==> src/rtl/logger_fifo_gen.sv <==
// Synchronous logger FIFO with FWFT or standard read mode, occupancy count and programmable flags.
// Optional occupancy/drop statistics are compiled in with LOGGER_FIFO_STATS_EN.
module logger_fifo_gen #(
   parameter int unsigned WIDTH             = 8,
   parameter int unsigned DEPTH             = 256,
   parameter int unsigned PROG_FULL_THRESH  = DEPTH - 56,
   parameter int unsigned PROG_EMPTY_THRESH = 4,
   parameter int unsigned FWFT              = 1,
   localparam int unsigned AW               = $clog2(DEPTH),
   localparam int unsigned CW               = AW + 1
) (
   input  logic             clk,
   input  logic             rst,
   input  logic             wr_en,
   input  logic [WIDTH-1:0] din,
   output logic             full,
   output logic             prog_full,
   output logic             overflow,
   input  logic             rd_en,
   output logic [WIDTH-1:0] dout,
   output logic             dout_valid,
   output logic             empty,
   output logic             prog_empty,
   output logic             underflow,
   output logic [CW-1:0]    count
`ifdef LOGGER_FIFO_STATS_EN
   ,
   output logic [CW-1:0]    max_count,
   output logic [15:0]      drop_count
`endif
);

   if (DEPTH < 4 || DEPTH > 4096 || (DEPTH & (DEPTH - 1)) != 0) begin : g_bad_depth
      $error("logger_fifo_gen: DEPTH must be a power of two in 4..4096");
   end
   if (PROG_FULL_THRESH < 1 || PROG_FULL_THRESH > DEPTH) begin : g_bad_pfull
      $error("logger_fifo_gen: PROG_FULL_THRESH out of range");
   end
   if (PROG_EMPTY_THRESH > DEPTH - 1) begin : g_bad_pempty
      $error("logger_fifo_gen: PROG_EMPTY_THRESH out of range");
   end
   if (WIDTH < 1 || WIDTH > 64) begin : g_bad_width
      $error("logger_fifo_gen: WIDTH out of range");
   end

   logic [WIDTH-1:0] mem_q [DEPTH];
   logic [CW-1:0]    wr_ptr_q, wr_ptr_d, rd_ptr_q, rd_ptr_d;
   logic [CW-1:0]    count_q, count_d;
   logic [WIDTH-1:0] dout_q, dout_d;
   logic             dout_valid_q, dout_valid_d;
   logic             full_q, empty_q, prog_full_q, prog_empty_q;
   logic             overflow_q, underflow_q;
   logic             wr_acc, rd_acc;
   logic [AW-1:0]    rd_addr_nxt;

   // Accept decisions use the flags registered at the start of the cycle
   always_comb begin
      wr_acc      = wr_en && !full_q;
      rd_acc      = rd_en && !empty_q;
      wr_ptr_d    = wr_ptr_q + CW'(wr_acc);
      rd_ptr_d    = rd_ptr_q + CW'(rd_acc);
      count_d     = wr_ptr_d - rd_ptr_d;
      rd_addr_nxt = rd_ptr_q[AW-1:0] + AW'(1);
   end

   // FWFT keeps the head word in dout_q; a pop loads its successor, which may be din itself
   always_comb begin
      dout_d       = dout_q;
      dout_valid_d = 1'b0;
      if (FWFT != 0) begin
         dout_valid_d = (count_d != '0);
         if (rd_acc) begin
            if (count_q > CW'(1)) begin
               dout_d = mem_q[rd_addr_nxt];
            end else if (wr_acc) begin
               dout_d = din;
            end
         end else if (wr_acc && empty_q) begin
            dout_d = din;
         end
      end else if (rd_acc) begin
         dout_d       = mem_q[rd_ptr_q[AW-1:0]];
         dout_valid_d = 1'b1;
      end
   end

   always_ff @(posedge clk) begin
      if (wr_acc) begin
         mem_q[wr_ptr_q[AW-1:0]] <= din;
      end
   end

   always_ff @(posedge clk or posedge rst) begin
      if (rst) begin
         wr_ptr_q     <= '0;
         rd_ptr_q     <= '0;
         count_q      <= '0;
         dout_q       <= '0;
         dout_valid_q <= 1'b0;
         full_q       <= 1'b0;
         empty_q      <= 1'b1;
         prog_full_q  <= 1'(PROG_FULL_THRESH == 0);
         prog_empty_q <= 1'b1;
         overflow_q   <= 1'b0;
         underflow_q  <= 1'b0;
      end else begin
         wr_ptr_q     <= wr_ptr_d;
         rd_ptr_q     <= rd_ptr_d;
         count_q      <= count_d;
         dout_q       <= dout_d;
         dout_valid_q <= dout_valid_d;
         full_q       <= (count_d == CW'(DEPTH));
         empty_q      <= (count_d == '0);
         prog_full_q  <= (count_d >= CW'(PROG_FULL_THRESH));
         prog_empty_q <= (count_d <= CW'(PROG_EMPTY_THRESH));
         overflow_q   <= wr_en && full_q;
         underflow_q  <= rd_en && empty_q;
      end
   end

   assign full       = full_q;
   assign prog_full  = prog_full_q;
   assign overflow   = overflow_q;
   assign dout       = dout_q;
   assign dout_valid = dout_valid_q;
   assign empty      = empty_q;
   assign prog_empty = prog_empty_q;
   assign underflow  = underflow_q;
   assign count      = count_q;

`ifdef LOGGER_FIFO_STATS_EN
   logic [CW-1:0] max_count_q, max_count_d;
   logic [15:0]   drop_count_q, drop_count_d;

   // Watermark trails count by one cycle; drop counter saturates
   always_comb begin
      max_count_d  = (count_q > max_count_q) ? count_q : max_count_q;
      drop_count_d = drop_count_q;
      if (wr_en && full_q && (drop_count_q != 16'hFFFF)) begin
         drop_count_d = drop_count_q + 16'd1;
      end
   end

   always_ff @(posedge clk or posedge rst) begin
      if (rst) begin
         max_count_q  <= '0;
         drop_count_q <= '0;
      end else begin
         max_count_q  <= max_count_d;
         drop_count_q <= drop_count_d;
      end
   end

   assign max_count  = max_count_q;
   assign drop_count = drop_count_q;
`endif

endmodule
==> config.mk <==
export PLATFORM = ihp-sg13g2
export DESIGN_NAME = logger_fifo_gen
export DESIGN_NICKNAME = d
export VERILOG_FILES = /design/src/rtl/logger_fifo_gen.sv
export SDC_FILE = /design/constraint.sdc
export NUM_CORES = 2
export LEC_CHECK = 0
export ABC_AREA = 1
export BUFFER_PORTS_ARGS = -buffer_cell sg13g2_buf_2
export CAP_MARGIN = 10
export CORE_UTILIZATION = 45
export CTS_CLUSTER_SIZE = 8
export DETAILED_ROUTE_END_ITERATION = 12
export SLEW_MARGIN = 25
export SYNTH_ARGS = -nofsm -noshare
export SYNTH_HDL_FRONTEND = slang
export SYNTH_SLANG_ARGS = --single-unit
==> constraint.sdc <==
create_clock -name clk -period 5.6 [get_ports clk]
set_clock_uncertainty 0.15 [all_clocks]
set_input_delay 1.12 -clock clk [delete_from_list [all_inputs] [get_ports clk]]
set_output_delay 1.12 -clock clk [all_outputs]
set_load 0.1 [all_outputs]
After elaboration in Yosys (flattened, before gate mapping). Memories as Yosys holds them, arrays and structs flattened. Cells that the tools add are included.

Register bits: 42. Memory bits (writable): 2048. Bits of input ports: 12. Output and inout port bits: 24. Logic and storage cells: 38. Memories: 1.

Memories: mem_q (depth 256, width 8, read ports 1, clocked after Yosys merged registers in 0, write ports 1, line 46) `logic [WIDTH-1:0] mem_q [DEPTH];`.

Add/subtract/negate cells: 4. Magnitude comparators: 3. Eq/ne operators: 2. Muxes and demuxes: 6. Reduce and logical (&&, ||, !) cells: 11.

Operators with widths (number): 2-to-1 mux 8 bit (4); adder 9 x 1 -> 9 bit (2); equality test 9 bit, second input constant (1); greater-or-equal comparator 9 x 8 -> 1 bit, second input constant (1); > comparator 9 x 1 -> 1 bit, second input constant (1); <= comparator 9 x 3 -> 1 bit, second input constant (1); zero test 9 bit (1); nonzero test 9 bit (1); subtractor 9 bit (1); adder 8 x 1 -> 8 bit, second input constant (1); logical AND 1 bit (5); != test 3 x 2 -> 1 bit, second input constant (1); zero test 1 bit (2); 2-to-1 mux 1 bit (2); AND reduction 2 bit (1); nonzero test 2 bit (1).

Depth between registers and ports, before layout.
Depth after elaboration: 5. Mapped depth: 23. Depth with buffers taken out: 21.

Worst setup path before layout. Ideal clock, no wire load.

Path type: input port to flip-flop. Start: input wr_en. End: register dout_valid_q, in the netlist dout_valid. Setup time: 121 ps. Arrival: 2407 ps. Data required time: 5329 ps. Slack: 2922 ps. Cell stages on the path: 18. Buffers on the path: 2. Path through: inv_2 nor2_2 nand3_1 buf_4 nor2_2 buf_8 inv_2 nand2_1 xnor2_1 nand2_1 nand2_2 nand2_2 nand2_2 xnor2_1 nand2_2 nor3_1 nor2b_2 nand2_1.

Cells in the longest elaborated chain, start to end: 4.

Ends and longest elaborated chain: start, declared (line 14) `input logic wr_en,`; logical AND 1 bit (line 58) `wr_acc = wr_en && !full_q;`; adder 9 x 1 -> 9 bit (line 60) `wr_ptr_d = wr_ptr_q + CW'(wr_acc);`; subtractor 9 bit (line 62) `count_d = wr_ptr_d - rd_ptr_d;`; nonzero test 9 bit (line 71) `dout_valid_d = (count_d != '0);`; net dout_valid_d (line 50) `logic dout_valid_q, dout_valid_d;`; end signal, assigned (line 111) `dout_valid_q <= dout_valid_d;`; end, declared (line 50).

The timed path passes the listed nets, and every way through them passes these cells. A chain may end at the register's enable or synchronous reset.

Final worst setup path.
Start: register rd_ptr_q[0]. End: register dout_q[5], in the netlist dout[5].

Cells in the longest elaborated chain, start to end: 4.

Ends and longest elaborated chain: start, declared (line 47) `logic [CW-1:0] wr_ptr_q, wr_ptr_d, rd_ptr_q, rd_ptr_d;`; start signal, assigned (line 108) `rd_ptr_q <= rd_ptr_d;`; adder 8 x 1 -> 8 bit (line 63) `rd_addr_nxt = rd_ptr_q[AW-1:0] + AW'(1);`; memory (256 x 8 bit); 2-to-1 mux 8 bit (line 73) `if (count_q > CW'(1)) begin`; 2-to-1 mux 8 bit (line 72) `if (rd_acc) begin`; end signal, assigned (line 110) `dout_q <= dout_d;`; end, declared (line 49) `logic [WIDTH-1:0] dout_q, dout_d;`.

No other way between the ends.

==> flow_summary.yaml <==
status:
  status: "finished, violations left"
  violations: "max-fanout violations"
power:
  seqPwrFrac_pct: 50.8
  p_leak_nw: 11900
  p_sw_share_pct: 27.0
  p_sw_mw: 13.7
  powerDensity_mw_per_mm2: 249
  intPower_mw: 36.9
  vdd_drop_max_v: 0.0146
  p_comb_share_pct: 21.3
  clock_power_share_pct: 27.9
routing:
  drt_iter0_drc: 5371
  wl_per_cell_microns: 32.3
  wl_metal3_microns: 179000
  drc: 0
  metal2Wirelength_microns: 204000
  wl_microns: 411000
  metal4_length_microns: 27900
  dr.pass1.iters: 6
  vias: 80800
  ant_nets: 0
  vias_per_cell: 6.34
logic_synthesis:
  avgSynthCellArea_sq_um: 17.0
  netlist_area_sq_mm: 0.170
  yosysSeqAreaShare_pct: 60.2
  synth_cells: 10000
  ys_seq_elements: 2090
  yosysWarnings: 1
  synth_cell_types: 31
finish:
  drive_gt1_share_pct: 3.67
  final_util_pct: 54.0
  n_fill_cell: 20500
  syn2layout_area_growth_pct: 19.5
  finalNetCount: 12700
critical_path:
  crit_chain: "nand2_1, buf_1, nand2_1, nand2_1, inv_1, buf_1, buf_1, buf_1, buf_1, nand4_1, nand3_1, nand3_1, nand3_1, nand3_1, nand3_1, nand3_1, a21o_1"
  end_kind: "register"
  reg2reg_depth: 17
  start_kind: "register"
  slowest_delay_ns: 0.49
  cp.required_ns: 5.78
  crit_path_max_fanout: 8
  cp_slowest_cell: "inv_1"
  cp_data_arrival_time_ns: 4.33
  rr_endpoint: "dout[5]$_DFFE_PP0P_"
  criticalPathCategory: "register to register"
  crit_path_frequent_cell: "nand3_1"
  ff2ff_setup_slack_ns: 1.46
  reg2reg_from: "rd_ptr_q[0]$_DFF_PP0_"
job:
  drv_cap: 0
floorplanning:
  fp.dieH_microns: 650
  ios: 36
  die_area_sq_mm: 0.422
  rows: 162
  die_x_microns: 650
  taps: 0
  initial_core_util_pct: 45.2
  core_sq_mm: 0.376
worst_hold_path:
  min_path_type: "register to register"
  hp-start: "mem_q[41][4]$_DFFE_PP_"
  hold-path-endpoint: "mem_q[41][4]$_DFFE_PP_"
  holdPathStages: 2
clock_tree:
  cts_buffers: 343
  cts_repair_resize_count: 0
  clockRootBuffer: "buf_16"
  cts-hold-fix-buffers: 0
  cts_tree: "built"
  clock_path_buffers: 4
  htreeDepth: 6
  clk_latency_ns: 0.46
  cts_setup_buffers: 0
  clk_pin_slew_worst_paths_ns: 0.02
  cts.sinks: 2090
sta:
  setup_tns_ns: 0
  finalMaxSlewViolations: 0
  drv_fanout: 2
  tightestPinTransition_ns: 1.15
  period_share_pct: 74.0
  hold_viol: 0
  rsz0062_at_grt: "false"
  fmax_mhz: 241
  slew_headroom_pct: 54.2
  setup-violations-final: 0
  finalCriticalPeriod_ns: 4.14
global_routing:
  grt_overflow: 0
  antenna_found_initial: 5
  grt_usage_pct: 12.1
  grt_pass1_vias: 79700
  grt_pass1_wl_microns: 604000
  grt_max_degree: 17
placed_design:
  routabilityCongestion: 0.507
  portBuffers: 35
  place_hpwl_microns: 313000
## routing by layer
layer   up-vias  global-route usage, %  share of wire (%)
Metal5        -                 0.0358               0.14
Metal2    38300                   28.8                 49
Metal3     2775                   19.2                 44
Metal4       57                   1.23                6.8
Metal1    39700                      -                  -
## Yosys cell counts
master	count	area, sq um
a21o_1	13	165
a21oi_1	100	907
a21oi_2	1	14.5
a221oi_1	7	102
a22oi_1	934	10100
and2_1	29	263
and3_1	1	12.7
buf_1	922	6690
buf_2	241	2190
buf_4	4	58.1
buf_8	4	94.3
dfrbpq_1	2090	102000
inv_1	56	305
inv_2	6	43.5
nand2_1	2516	18300
nand2_2	14	152
nand2b_1	12	109
nand3_1	775	7030
nand3b_1	1	12.7
nand4_1	67	729
nor2_1	58	421
nor2_2	6	65.3
nor2b_1	13	118
nor2b_2	2	25.4
nor3_1	55	499
nor3_2	1	16.3
nor4_1	2	21.8
o21ai_1	2074	18800
tiehi	1	7.26
xnor2_1	18	261
xor2_1	6	87.1
## cell type report
class,instances,area [sq um],area share (%)
Timing Repair Buffer,1469,10800,5.33
Multi-Input combinational cell,6705,58300,28.7
Sequential cell,2090,102000,50.4
Tie cell,2048,14900,7.32
Inverter,62,348,0.172
Antenna cell,5,27.2,0.0134
Clock buffer,362,16400,8.08
## sequential cells by signal (all words and copies together), names as in the netlist
name / cells
overflow: 1
rd_ptr_q: 9
underflow: 1
prog_full: 1
dout: 8
wr_ptr_q: 9
full: 1
dout_valid: 1
mem_q: 2048
count: 9
prog_empty: 1
empty: 1
## stage by stage
| step | total power, mW | worst slack (ns) | hold slack (ns) | cells | cell area (sq um) |
|---|---|---|---|---|---|
| 3_3_place_gp | 36.3 | 1.58 | 0.127 | 12400 | 187000 |
| 5_1_grt | 52.4 | 1.17 | 0.145 | 12700 | 203000 |
| 2_1_floorplan | 31.6 | 2.92 | 0.116 | 12100 | 185000 |
| 4_1_cts | 50.5 | 1.50 | 0.139 | 12700 | 203000 |
| 6_report | 50.7 | 1.46 | 0.135 | 12700 | 203000 |
| 3_5_place_dp | 36.5 | 1.58 | 0.131 | 12400 | 187000 |
## worst max-delay path: cells and delay by family, from the launching register on
family,cells,cell delay [ns]
and+or+nand+nor,10,1.78
DFF,1,0.23
buffers and inverters,6,1.69
AOI/OAI and AO/OA,1,0.15
## worst max path at each step
stage	start	end	slack, ns	depth (start not counted)
CTS	rd_ptr_q[0]$_DFF_PP0_	dout[5]$_DFFE_PP0P_	1.50	17
global route	rd_ptr_q[0]$_DFF_PP0_	dout[5]$_DFFE_PP0P_	1.17	17
floorplan	wr_en	dout_valid$_DFF_PP0_	2.92	18
global placement	rd_ptr_q[0]$_DFF_PP0_	dout[6]$_DFFE_PP0P_	1.58	18
finish	rd_ptr_q[0]$_DFF_PP0_	dout[5]$_DFFE_PP0P_	1.46	17
detailed placement	rd_ptr_q[0]$_DFF_PP0_	dout[5]$_DFFE_PP0P_	1.58	17
## power groups by stage
| stage | Sequential, mW | Combinational [mW] | Clock, mW |
|---|---|---|---|
| after floorplan | 25.7 | 5.94 | 0 |
| after global placement | 25.8 | 10.5 | 0 |
| after detailed placement | 25.9 | 10.6 | 0 |
| after CTS | 25.7 | 10.6 | 14.1 |
| after global routing | 25.9 | 11.7 | 14.7 |
| final | 25.7 | 10.8 | 14.1 |
## placed cells by master, fill, tap and decap left out, types with 4 or more instances in the layout
| cell | count |
|---|---|
| tiehi | 2048 |
| a21oi_1 | 100 |
| dfrbpq_1 | 2090 |
| buf_4 | 4 |
| o21ai_1 | 2074 |
| xor2_1 | 6 |
| a21o_1 | 13 |
| inv_2 | 6 |
| and2_1 | 29 |
| inv_1 | 56 |
| buf_2 | 72 |
| xnor2_1 | 18 |
| a22oi_1 | 934 |
| nand2b_1 | 12 |
| a221oi_1 | 7 |
| nand2_1 | 2516 |
| antennanp | 5 |
| nor2b_1 | 13 |
| nand4_1 | 67 |
| nor3_1 | 55 |
| nand3_1 | 775 |
| buf_1 | 1393 |
| nand2_2 | 14 |
| nor2_1 | 58 |
| nor2_2 | 6 |
| buf_16 | 362 |
## cell families (layout without fill, tap and decap cells)
| family | Yosys count | count (layout) | synth area share, % |
|---|---|---|---|
| buffers and inverters | 1233 | 1893 | 5.52 |
| AOI/OAI and AO/OA | 3129 | 3129 | 17.7 |
| other | 1 | 2053 | 0.00427 |
| and+or+nand+nor | 3552 | 3552 | 16.3 |
| xor gates and xnor gates | 24 | 24 | 0.205 |
| DFF | 2090 | 2090 | 60.2 |
Note: power is estimated with default switching activity, not from simulation.
